### src/rtl/alu_issue_ctrl.sv
// alu_issue_ctrl: decodes one instruction into ALU op/operands, captures the ALU result and returns it with valid/ready
module alu_issue_ctrl #(
    parameter int DATA_W = 32,
    parameter int IMM_W  = 16
) (
    input  logic              clk,
    input  logic              reset,
    input  logic              in_valid,
    output logic              in_ready,
    input  logic [5:0]        opcode,
    input  logic [5:0]        funct,
    input  logic [DATA_W-1:0] rs_val,
    input  logic [DATA_W-1:0] rt_val,
    input  logic [IMM_W-1:0]  imm,
    output logic [DATA_W-1:0] alu_in1,
    output logic [DATA_W-1:0] alu_in2,
    output logic [3:0]        alu_op,
    input  logic [DATA_W-1:0] alu_out,
    input  logic              alu_zero,
    output logic              res_valid,
    input  logic              res_ready,
    output logic [DATA_W-1:0] res_data,
    output logic              res_taken,
    output logic              res_illegal
);
    typedef enum logic [1:0] {IDLE, DECODE, EXEC, DONE} state_t;
    state_t state, state_n;
    logic [5:0] op_q, fn_q;
    logic [DATA_W-1:0] rs_q, rt_q, se, ze, in2_d;
    logic [IMM_W-1:0] imm_q;
    logic [3:0] op_d;
    logic ill_d, beq_d, bne_d, ill_q, beq_q, bne_q, settle;
    assign se = {{(DATA_W-IMM_W){imm_q[IMM_W-1]}}, imm_q};
    assign ze = {{(DATA_W-IMM_W){1'b0}}, imm_q};
    assign in_ready = (state == IDLE) && !reset;
    assign res_valid = (state == DONE);
    always_comb begin
        op_d = 4'b0000;
        in2_d = '0;
        ill_d = 1'b0;
        beq_d = 1'b0;
        bne_d = 1'b0;
        case (op_q)
            6'h00: begin
                in2_d = rt_q;
                case (fn_q)
                    6'h20: op_d = 4'b0010;
                    6'h22: op_d = 4'b0110;
                    6'h24: op_d = 4'b0000;
                    6'h25: op_d = 4'b0001;
                    6'h2A: op_d = 4'b0111;
                    default: ill_d = 1'b1;
                endcase
            end
            6'h08, 6'h23, 6'h2B: begin op_d = 4'b0010; in2_d = se; end
            6'h0A: begin op_d = 4'b0111; in2_d = se; end
            6'h0C: begin op_d = 4'b0000; in2_d = ze; end
            6'h0D: begin op_d = 4'b0001; in2_d = ze; end
            6'h04: begin op_d = 4'b0110; in2_d = rt_q; beq_d = 1'b1; end
            6'h05: begin op_d = 4'b0110; in2_d = rt_q; bne_d = 1'b1; end
            default: ill_d = 1'b1;
        endcase
    end
    // EXEC takes two cycles: the first lets the registered operands settle through the external ALU
    always_comb begin
        state_n = state;
        case (state)
            IDLE:    state_n = in_valid ? DECODE : IDLE;
            DECODE:  state_n = EXEC;
            EXEC:    state_n = settle ? DONE : EXEC;
            default: state_n = res_ready ? IDLE : DONE;
        endcase
    end
    always_ff @(posedge clk) begin
        if (reset) begin
            state <= IDLE;
            settle <= 1'b0;
            op_q <= '0;
            fn_q <= '0;
            rs_q <= '0;
            rt_q <= '0;
            imm_q <= '0;
            ill_q <= 1'b0;
            beq_q <= 1'b0;
            bne_q <= 1'b0;
            alu_op <= '0;
            alu_in1 <= '0;
            alu_in2 <= '0;
            res_data <= '0;
            res_taken <= 1'b0;
            res_illegal <= 1'b0;
        end else begin
            state <= state_n;
            settle <= (state == EXEC) && !settle;
            if (in_ready && in_valid) begin
                op_q <= opcode;
                fn_q <= funct;
                rs_q <= rs_val;
                rt_q <= rt_val;
                imm_q <= imm;
            end
            if (state == DECODE) begin
                alu_op <= ill_d ? 4'b0000 : op_d;
                alu_in1 <= ill_d ? '0 : rs_q;
                alu_in2 <= ill_d ? '0 : in2_d;
                ill_q <= ill_d;
                beq_q <= beq_d && !ill_d;
                bne_q <= bne_d && !ill_d;
            end
            if (state == EXEC && settle) begin
                res_data <= ill_q ? '0 : alu_out;
                res_taken <= (beq_q && alu_zero) || (bne_q && !alu_zero);
                res_illegal <= ill_q;
            end
        end
    end
endmodule
### config.mk
export PLATFORM = asap7
export DESIGN_NAME = alu_issue_ctrl
export DESIGN_NICKNAME = d
export VERILOG_FILES = /design/src/rtl/alu_issue_ctrl.sv
export SDC_FILE = /design/constraint.sdc
export NUM_CORES = 1
export LEC_CHECK = 0
export ABC_AREA = 1
export BUFFER_PORTS_ARGS = -buffer_cell BUFx2_ASAP7_75t_R
export CORE_MARGIN = 1.2
export CORE_UTILIZATION = 50
export CORNER = BC
export DETAILED_ROUTE_END_ITERATION = 10
export PLACE_DENSITY = 0.82
export SLEW_MARGIN = 10
export SYNTH_ARGS = -nofsm -noshare
export SYNTH_HDL_FRONTEND = slang
export SYNTH_SLANG_ARGS = --single-unit
export TNS_END_PERCENT = 30
### constraint.sdc
# times in ps, capacitances in fF
create_clock -name clk -period 240 [get_ports clk]
set_clock_uncertainty 15 [all_clocks]
set_input_delay 12 -clock clk [delete_from_list [all_inputs] [get_ports clk]]
set_output_delay 12 -clock clk [all_outputs]
set_load 0.5 [all_outputs]
# Word-level counts from Yosys, hierarchy flattened
# Index checks and enable logic that the tools add are counted.
# word_totals
register_bits,200
latchBits,0
ram_bits,0
rom_bits,0
out_inout_bits,104
elab_cells,69
mem_count,0
# classes
n_addsub,0
multipliers,0
div,0
n_lt_le_gt_ge,0
n_eq_ne,16
shift,0
muxes,15
bitwise,0
n_reduce_logical,22
# ops
op,count
32-bit 2-to-1 mux,3
32-bit one-hot mux with 3 select lines,1
6-bit == test (second input constant),7
6-bit by 4-bit == test with 1-bit output (second input constant),4
3-bit one-hot mux with 5 select lines,1
6-bit by 3-bit == test with 1-bit output (second input constant),2
3-bit one-hot mux with 4 select lines,1
1-bit logical AND,8
8-bit OR reduction,1
6-bit zero test,1
2-bit one-hot mux with 3 select lines,1
3-bit OR reduction,2
1-bit 2-to-1 mux,5
5-bit OR reduction,1
2-bit == test (second input constant),2
1-bit zero test,4
4-bit 2-to-1 mux,1
2-bit OR reduction,2
4-bit OR reduction,1
2-bit by 1-bit == test with 1-bit output (second input constant),1
2-bit zero test,1
2-bit 2-to-1 mux,1
1-bit one-hot mux with 2 select lines,1
1-bit logical OR,1

# Longest topological paths before layout
# Gate-level depths: netlist of the first run.
# logic_depth
word_depth,6
ltp_mapped,9
depth_no_buf,8

# Worst setup path after synthesis of the first run
# No wires, ideal clock.
# synth_path
path_type,reg2reg
from,reg op_q[3]
to,reg alu_in2[22]
setup_time_ps,15.4
t_arrival_ps,187.8
required_time_ps,209.6
slack_ps,21.8
path_stages_with_launch,9
path_cell_list,DFFHQNx1 > NAND3x1 > INVx1 > NAND2x2 > NOR2x1 > AOI21x1 > NAND3x2 > BUFx12f > OAI21x1
# synth_between
elab_chain_cells,4
word_cells_on_any_way,16
classes_between,eq/ne: 8; mux: 3; reduce/logical: 5
# synth_rtl
element,line,rtl
from (decl),28,"logic [5:0] op_q, fn_q;"
from (signal assigned),96,op_q <= opcode;
"6-bit by 3-bit == test with 1-bit output, or another cell as far along",43,case (op_q)
"8-bit OR reduction (no line), or another cell as far along",-,
1-bit one-hot mux with 2 select lines / 32-bit one-hot mux with 3 select lines (equally long branches),43,
32-bit 2-to-1 mux (*),105,alu_in2 <= ill_d ? '0 : in2_d;
to (signal assigned),105,
to (decl),16,"output logic [DATA_W-1:0] alu_in2,"
# Every way passes the cells marked *; elsewhere a longest branch is shown, timed or not.
# A chain may end at the register's enable or synchronous reset.

# Worst setup path after layout of the first run
# layout_path
from,reg state[1]
to,reg res_data[22]
# layout_between
elab_chain_cells,2
# layout_rtl
element,line,rtl
from (decl),27,"state_t state, state_n;"
from (signal assigned),93,state <= state_n;
2-bit == test,110,if (state == EXEC && settle) begin
1-bit logical AND,110,
to (signal assigned),111,res_data <= ill_q ? '0 : alu_out;
to (decl),22,"output logic [DATA_W-1:0] res_data,"
# Every way passes these cells.

==> impl_metrics.tcl, run 1 <==
set metrics [dict create \
    viasPerCell 6.554 \
    dp_hpwl_mm 1.939 \
    io_pins 233 \
    postRouteAntennaNets 0 \
    cp-end-kind "flop" \
    htree_levels 4 \
    tightest_slew_ps 102.5 \
    status "finished clean" \
    synth-main-ff-cell "DFFHQNx1" \
    m4_length_um 415 \
    p_leak_nw 122.7 \
    synth_comb_area_leader "compound AO/OA/AOI/OAI gates" \
    hold_class "in -> reg" \
    dr_wl_m3_mm 2.003 \
    path_clk_slew_ps 15 \
    drc 0 \
    max_stage_delay_ps 45 \
    synth_compound_gate_area_share 0.2516 \
    start_util 0.5120 \
    cts_tree "done" \
    netlist.top_cell.by_area "DFFHQNx1" \
    maxCapViolations 0 \
    power_mw 3.105 \
    num_rows 57 \
    grt_use_total 0.1094 \
    utilization 0.7695 \
    hold_violations 0 \
    core_area_um2 240.2 \
    critPathSlowestCell "DFFHQNx1" \
    fmax_mhz 4271 \
    syn_avg_cell_area_um2 0.1304 \
    die_y_um 18.08 \
    die_w_um 18.08 \
    synth_cells 943 \
    setup_viol_count_final 0 \
    routed_wirelength_mm 3.774 \
    synth_warnings 1 \
    gp_congestion 0.5457 \
    ys_seq_area_frac 0.4718 \
    min_period_ps 234.2 \
    synth.distinct_cells 28 \
    regArea_um2 58.06 \
    maxSlewViolCount 0 \
    setup_tns_ps 0 \
    grt_pass1_wl_mm 4.694 \
    die_area_um2 327.0 \
    clockBufferDepth 2 \
    wl_per_cell_um 2.093 \
    fillers 902 \
    postCtsSetupRepairBufs 0 \
    path_max_fanout 34 \
    vias 11817 \
    synth_area_um2 123.0 \
    path_cells "BUFx3 -> NOR2x1 -> NAND2x1 -> BUFx3 -> AO21x1 -> BUFx2 -> OA211x2 -> BUFx2" \
    ys_ff_latch 199 \
    synthAdderAreaFrac 0 \
    grt_max_degree 37 \
    worstPathRequired_ps 281 \
    arrival_ps 275 \
    drt_first_pass_iters 6 \
    grt-ovfl-total 0 \
    synth_commonest_cells "DFFHQNx1 (199), AO21x1 (145), INVx1 (130), NAND2x1 (87), OA211x2 (79)" \
    drt-m2-wl_mm 1.143 \
    multi_input_area_um2 53.42 \
    io_buffers 231 \
    topRoutingLayerUsed "M5" \
    synth.top_cell.area_share 0.4718 \
    min_period_over_period 0.9757 \
    grt_pass1_vias 9879 \
    drt_iter0_markers 267 \
    synth-async-reset-ratio 0 \
    syn-num-nets 1072 \
    drive_above_1_share 0.5749 \
    ir_drop_v 0.007969 \
    synth-simple-area-share 0.1828 \
    critPathKind "reg -> reg" \
    num_antenna_cells 0 \
    synth_area_leaders "DFFHQNx1 (47%), AO21x1 (10%), OA211x2 (7.5%)" \
    synth_xor_area_frac 0 \
    maxSlewHeadroom 0.6797 \
    worstSkewPairLatency_ps 64 \
    cts.sinks 199 \
    root_buffer "BUFx4" \
    synthToLayoutAreaGrowth_pct 50.28 \
    fin_nets 1806 \
    p_per_area_nw_per_um2 16800 \
    synth.most_common_cell "DFFHQNx1" \
    r2r_setup_slack_ps 6 \
    worstSetupStartpointType "flop" \
    cts_made_buffers 17 \
]
kinds of logic after synthesis:
group | Yosys count
AO/OA/AOI/OAI | 303
AND/OR/NAND/NOR | 240
buffers and inverters | 200
flip-flops | 199
other | 1
per-stage QoR:
stage	setup WS (ps)	instances	area (um2)	hold WS, ps
finish	5.840	1803	184.8	2.720
global route	-0.5431	1803	184.8	0.8071
CTS	3.602	1541	165.7	-44.40
detailed placement	11.67	1250	140.4	12.57
global placement	16.79	1250	140.4	12.44
floorplan	21.78	943	123.0	0.5768
final timing paths:
kind,startpoint,cells past startpoint,endpoint
worst max register to register,state[1]$_SDFF_PP0_,8,res_data[22]$_SDFFE_PP0P_
worst min register to register,settle$_SDFF_PP0_,1,settle$_SDFF_PP0_
worst max-delay path,state[1]$_SDFF_PP0_,8,res_data[22]$_SDFFE_PP0P_
worst min-delay path,rt_val[21],6,rt_q[21]$_SDFFE_PP0P_
where the power goes:
group / leakage [nW] / total, mW / switching [mW] / internal, mW
Sequential: 32.7 / 1.38 / 0.0399 / 1.34
Clock: 5.49 / 1.12 / 0.479 / 0.637
Combinational: 84.5 / 0.612 / 0.288 / 0.323
Total: 123 / 3.10 / 0.807 / 2.30
what timing repair did:
action | CTS | global route
endpoints found under the setup margin | 0 | 7
endpoints found under the hold margin | 178 | 158
resized for setup | 0 | 3
hold buffers | 260 | 262
layout by cell type (no fill, tap or decap), drive strengths merged, types with 2 or more instances in the layout:
master / count
CKINVDC: 2
NOR2: 50
BUF: 807
NAND3: 5
OA211: 79
DFFHQN: 199
INV: 137
AND2: 37
AND3: 52
AOI22: 3
AO21: 145
OA21: 22
OAI21: 34
NAND2: 94
AOI21: 19
worst max-delay path, delay by kind of cell, from the launching register on:
| kind | cells | cell delay, ps |
|---|---|---|
| flops | 1 | 45 |
| buf+inv | 4 | 86 |
| compound gates | 2 | 38 |
| simple gates | 2 | 32 |
routing by layer:
| metal | GRT usage | vias up |
|---|---|---|
| M6 | 0 | 0 |
| M1 | - | 4550 |
| M2 | 0.2381 | 6107 |
| M4 | 0.03326 | 195 |
| M3 | 0.2284 | 965 |
| M7 | 0 | - |
| M5 | 0.03370 | 0 |
flip-flops by register name, indices dropped and copies added (netlist names):
name / cells
alu_in1: 32
alu_in2: 32
alu_op: 3
beq_q: 1
bne_q: 1
fn_q: 6
ill_q: 1
imm_q: 16
op_q: 6
res_data: 32
res_illegal: 1
res_taken: 1
rs_q: 32
rt_q: 32
settle: 1
state: 2
cell type report:
class | instances | share of cell area
sequential | 199 | 0.3141
timing repair buffer | 781 | 0.3123
clock buffer | 26 | 0.02903
tie | 1 | 0.0002367
clock inverter | 5 | 0.004891
multi-input combinational | 543 | 0.2891
tap | 114 | 0.01799
inverter | 134 | 0.03234
No activity file was read; power rests on OpenSTA's default activity.
==> run 2, diff against run 1 <==
- clock period: 240 -> 220 ps (I/O delays scaled with it)
==> impl_metrics.tcl, run 2 (synthesis results as in run 1) <==
set metrics [dict create \
    status "finished clean" \
    critPathKind "reg -> reg" \
    cp-end-kind "flop" \
    num_antenna_cells 0 \
    die_w_um 18.08 \
    die_area_um2 327.0 \
    fin_nets 1831 \
    drc 0 \
    io_buffers 231 \
    grt_use_total 0.1096 \
    internal-power_mw 2.384 \
    maxCapViolations 0 \
    path_max_fanout 16 \
    ir_drop_v 0.008376 \
    p_switching_mw 0.9395 \
    arrival_ps 255 \
    drt_first_pass_iters 4 \
    pwr-share-seq 0.451 \
    worstSetupStartpointType "flop" \
    drive_above_1_share 0.5808 \
    tightest_slew_ps 144.5 \
    pwr-share-clk 0.338 \
    p_per_area_nw_per_um2 17770 \
    maxSlewHeadroom 0.5485 \
    routed_wirelength_mm 3.807 \
    stdcell_count 1829 \
    vias 12039 \
    worstPathRequired_ps 255 \
    setup_viol_count_final 0 \
    m4_length_um 441 \
    hold_class "in -> reg" \
    core_area_um2 240.2 \
    path_clk_slew_ps 16 \
    gp_congestion 0.5407 \
    io_pins 233 \
    die_y_um 18.08 \
    postRouteAntennaNets 0 \
    whs_ps 0.7815 \
    fmax_mhz 4549 \
    grt_pass1_wl_mm 4.705 \
    dp_hpwl_mm 1.936 \
    clockBufferDepth 2 \
    viasPerCell 6.582 \
    p_comb_frac 0.211 \
    p_leak_nw 123.1 \
    hold_violations 0 \
    final_cell_mix "BUFx2 (768), DFFHQNx1 (198), AO21x1 (145)" \
    num_rows 57 \
    drt_iter0_markers 223 \
    start_util 0.5120 \
    cts.sinks 199 \
    final_common_cell "BUFx2" \
    power_switching_share 0.2827 \
    synthToLayoutAreaGrowth_pct 52.10 \
    htree_levels 4 \
    wl_per_cell_um 2.081 \
    drt-m2-wl_mm 1.139 \
    grt-ovfl-total 0 \
    grt_pass1_vias 9560 \
    place_inst 1259 \
    worstSkewPairLatency_ps 64 \
    grt_max_degree 37 \
    cts_tree "done" \
    min_period_ps 219.8 \
    min_period_over_period 0.9992 \
    root_buffer "BUFx4" \
    cts_made_buffers 17 \
    maxSlewViolCount 0 \
    dr_wl_m3_mm 1.999 \
]
-- run 2: final timing paths --
| check | start | end | slack (ps) | cells after the start |
|---|---|---|---|---|
| setup / recovery | state[1]$_SDFF_PP0_ | alu_in2[19]$_SDFFE_PP0P_ | 0.2 | 9 |
| hold / removal | rt_val[16] | rt_q[16]$_SDFFE_PP0P_ | 0.8 | 6 |
| setup reg to reg | state[1]$_SDFF_PP0_ | alu_in2[19]$_SDFFE_PP0P_ | 0.2 | 9 |
| hold reg to reg | settle$_SDFF_PP0_ | settle$_SDFF_PP0_ | 23 | 1 |
-- run 2: layout make-up --
| class | count | area [um2] |
|---|---|---|
| well taps | 114 | 3.324 |
| multi-input cells | 543 | 53.42 |
| flip-flops and latches | 199 | 58.04 |
| tie cells | 1 | 0.04374 |
| fillers | 906 | 53.11 |
| clock buffers | 21 | 4.024 |
| inverters | 134 | 5.978 |
| repair buffers | 806 | 60.35 |
| clock inverters | 11 | 1.881 |
-- run 2: through the flow --
stage	area (um2)	setup TNS, ps	power [mW]	worst slack (ps)	util
6_report	187.1	0	3.323	0.1663	0.7789
5_1_grt	187.1	-67.98	3.382	-4.844	0.7789
3_5_place_dp	141.8	0	1.992	5.375	0.5904
4_1_cts	166.7	0	3.181	0.08556	0.6941
2_1_floorplan	123.0	0	1.885	1.781	-
3_3_place_gp	141.8	0	1.988	8.995	0.5904
-- run 2: power groups by stage --
stage / Sequential, mW / Clock, mW / Combinational (mW)
2_1_floorplan: 1.54 / 0 / 0.343
3_3_place_gp: 1.54 / 0 / 0.446
3_5_place_dp: 1.54 / 0 / 0.449
4_1_cts: 1.50 / 1.12 / 0.564
5_1_grt: 1.50 / 1.16 / 0.722
6_report: 1.50 / 1.12 / 0.700
-- run 2: timing repair --
| item | CTS | global route |
|---|---|---|
| endpoints found under the setup margin | 1 | 9 |
| endpoints found under the hold margin | 162 | 143 |
| pin swaps | 0 | 0 |
| hold buffers | 259 | 277 |
| resized for setup | 2 | 3 |
| setup buffers | 1 | 1 |
-- run 2: critical path, cell delays in order (launching register included) --
cell and delay (ps):
DFFHQNx1 46, BUFx3 17, BUFx6f 17, INVx3 7
NOR2x2 18, INVx1 16, AOI21x1 19, NAND3x2 11
BUFx3 21, OAI21x1 13
-- run 2: layer usage --
| layer | up-vias | track usage | share of wire |
|---|---|---|---|
| M1 | 4601 | - | - |
| M2 | 6173 | 0.2456 | 0.30 |
| M3 | 1036 | 0.2184 | 0.53 |
| M4 | 222 | 0.03542 | 0.12 |
| M5 | 5 | 0.03780 | 0.058 |
| M6 | 2 | 0 | 0.00053 |
| M7 | - | 0 | 0.00026 |
==> run 3, diff against run 2 <==
- CAP_MARGIN: not set -> 20
- CORE_UTILIZATION: 50 -> 35
- PLACE_DENSITY: 0.82 -> 0.63
==> impl_metrics.tcl, run 3 (synthesis results as in run 1) <==
set metrics [dict create \
    dr_wl_m3_mm 1.740 \
    p_per_area_nw_per_um2 18050 \
    drt_iter0_markers 206 \
    dp_hpwl_mm 2.076 \
    p_switching_mw 0.9246 \
    power_switching_share 0.2675 \
    ir_drop_v 0.007001 \
    die_area_um2 447.1 \
    m4_length_um 319 \
    io_buffers 231 \
    fin_nets 1873 \
    die_y_um 21.15 \
    final_cell_mix "BUFx2 (813), DFFHQNx1 (198), AO21x1 (145)" \
    grt-ovfl-total 0 \
    p_leak_nw 127.2 \
    cts.sinks 199 \
    grt_use_total 0.08232 \
    pwr-share-clk 0.367 \
    internal-power_mw 2.532 \
    grt_pass1_vias 9597 \
    status "finished clean" \
    worstSkewPairLatency_ps 65 \
    min_period_ps 215.2 \
    cts_tree "done" \
    drive_above_1_share 0.5908 \
    io_pins 233 \
    arrival_ps 255 \
    viasPerCell 6.158 \
    worstSetupStartpointType "flop" \
    cts_made_buffers 17 \
    final_common_cell "BUFx2" \
    fmax_mhz 4647 \
    critPathKind "reg -> reg" \
    num_antenna_cells 0 \
    die_w_um 21.15 \
    fillers 1662 \
    root_buffer "BUFx4" \
    setup_viol_count_final 0 \
    drt-m2-wl_mm 1.302 \
    drc 0 \
    hold_class "in -> reg" \
    postRouteAntennaNets 0 \
    wl_per_cell_um 1.854 \
    synthToLayoutAreaGrowth_pct 55.76 \
    maxSlewHeadroom 0.7171 \
    path_cells "BUFx3 -> NOR2x1 -> NAND2x1 -> BUFx6f -> AO21x1 -> BUFx2 -> OA211x2" \
    pwr-share-seq 0.433 \
    setup_tns_ps 0 \
    min_period_over_period 0.9781 \
    drt_first_pass_iters 4 \
    power_mw 3.457 \
    grt_pass1_wl_mm 4.814 \
    cp-end-kind "flop" \
    maxCapViolations 0 \
    tightest_slew_ps 90.54 \
    vias 11658 \
    routed_wirelength_mm 3.510 \
    clockBufferDepth 2 \
    grt_max_degree 39 \
    htree_levels 4 \
    p_comb_frac 0.200 \
    worstPathRequired_ps 260 \
    maxSlewViolCount 0 \
    path_clk_slew_ps 15 \
    num_rows 68 \
    hold_violations 0 \
    max_stage_delay_ps 45 \
    path_max_fanout 34 \
    start_util 0.3585 \
    gp_congestion 0.5283 \
    core_area_um2 343.0 \
    critPathSlowestCell "DFFHQNx1" \
]
[run 3: changes by cell type in the layout (fill, tap and decap cells not counted)]
cell | previous run | this run
BUFx10 | 16 | 17
CKINVDCx5p33 | 2 | 1
BUFx12 | 2 | 1
BUFx3 | 21 | 22
BUFx4f | 2 | 1
BUFx24 | 0 | 4
BUFx6f | 17 | 12
INVx3 | 4 | 3
BUFx2 | 768 | 813
[run 3: metal layers]
layer,GRT usage,part of all wire
M6,0,0
M2,0.1860,0.37
M3,0.1586,0.50
M4,0.02789,0.091
M7,0,0
M5,0.03004,0.042
[run 3: power by group through the flow]
stage | registers, mW | logic, mW | clock network, mW
2_1_floorplan | 1.54 | 0.343 | 0
3_3_place_gp | 1.54 | 0.453 | 0
3_5_place_dp | 1.54 | 0.454 | 0
4_1_cts | 1.50 | 0.568 | 1.28
5_1_grt | 1.50 | 0.721 | 1.32
6_report | 1.50 | 0.692 | 1.27
[run 3: layout make-up]
cell class / count / area, um2 / share of cell area
clock buffers: 23 / 5.103 / 0.02664
flip-flops and latches: 199 / 58.04 / 0.3030
tie cells: 1 / 0.04374 / 0.0002283
inverters: 134 / 5.978 / 0.03121
well taps: 136 / 3.966 / 0.02070
multi-input cells: 543 / 53.42 / 0.2789
repair buffers: 848 / 63.51 / 0.3316
clock inverters: 9 / 1.487 / 0.007764
[run 3: timing repair]
item	in CTS	in global routing
hold endpoints to repair	167	158
cloned	0	0
endpoints found under the setup margin	1	16
resized for setup	3	2
setup buffers	0	0
hold buffers	265	316
[run 3: worst paths after layout]
| kind | start | end | slack (ps) | cells after the start |
|---|---|---|---|---|
| worst max-delay path | state[1]$_SDFF_PP0_ | res_data[8]$_SDFFE_PP0P_ | 5 | 7 |
| worst min-delay path | alu_out[1] | res_data[1]$_SDFFE_PP0P_ | 2 | 6 |
| worst max register to register | state[1]$_SDFF_PP0_ | res_data[8]$_SDFFE_PP0P_ | 5 | 7 |
| worst min register to register | settle$_SDFF_PP0_ | settle$_SDFF_PP0_ | 23 | 1 |
[run 3: through the flow]
| step | setup slack (ps) | util | std cells | instance area, um2 | hold slack (ps) |
|---|---|---|---|---|---|
| floorplan | 1.781 | - | 943 | 123.0 | -0.4232 |
| global placement | 10.39 | 0.4153 | 1280 | 142.5 | 11.60 |
| detailed placement | 8.531 | 0.4153 | 1280 | 142.5 | 11.79 |
| CTS | 5.040 | 0.4910 | 1577 | 168.4 | -48.26 |
| global route | -0.03436 | 0.5584 | 1893 | 191.6 | -1.609 |
| finish | 4.816 | 0.5584 | 1893 | 191.6 | 1.813 |
[run 3: worst max-delay path, delay by kind of cell (launching register included)]
family | cells | cell delay, ps
buf+inv | 3 | 63
flops | 1 | 45
compound gates | 2 | 36
simple gates | 2 | 33
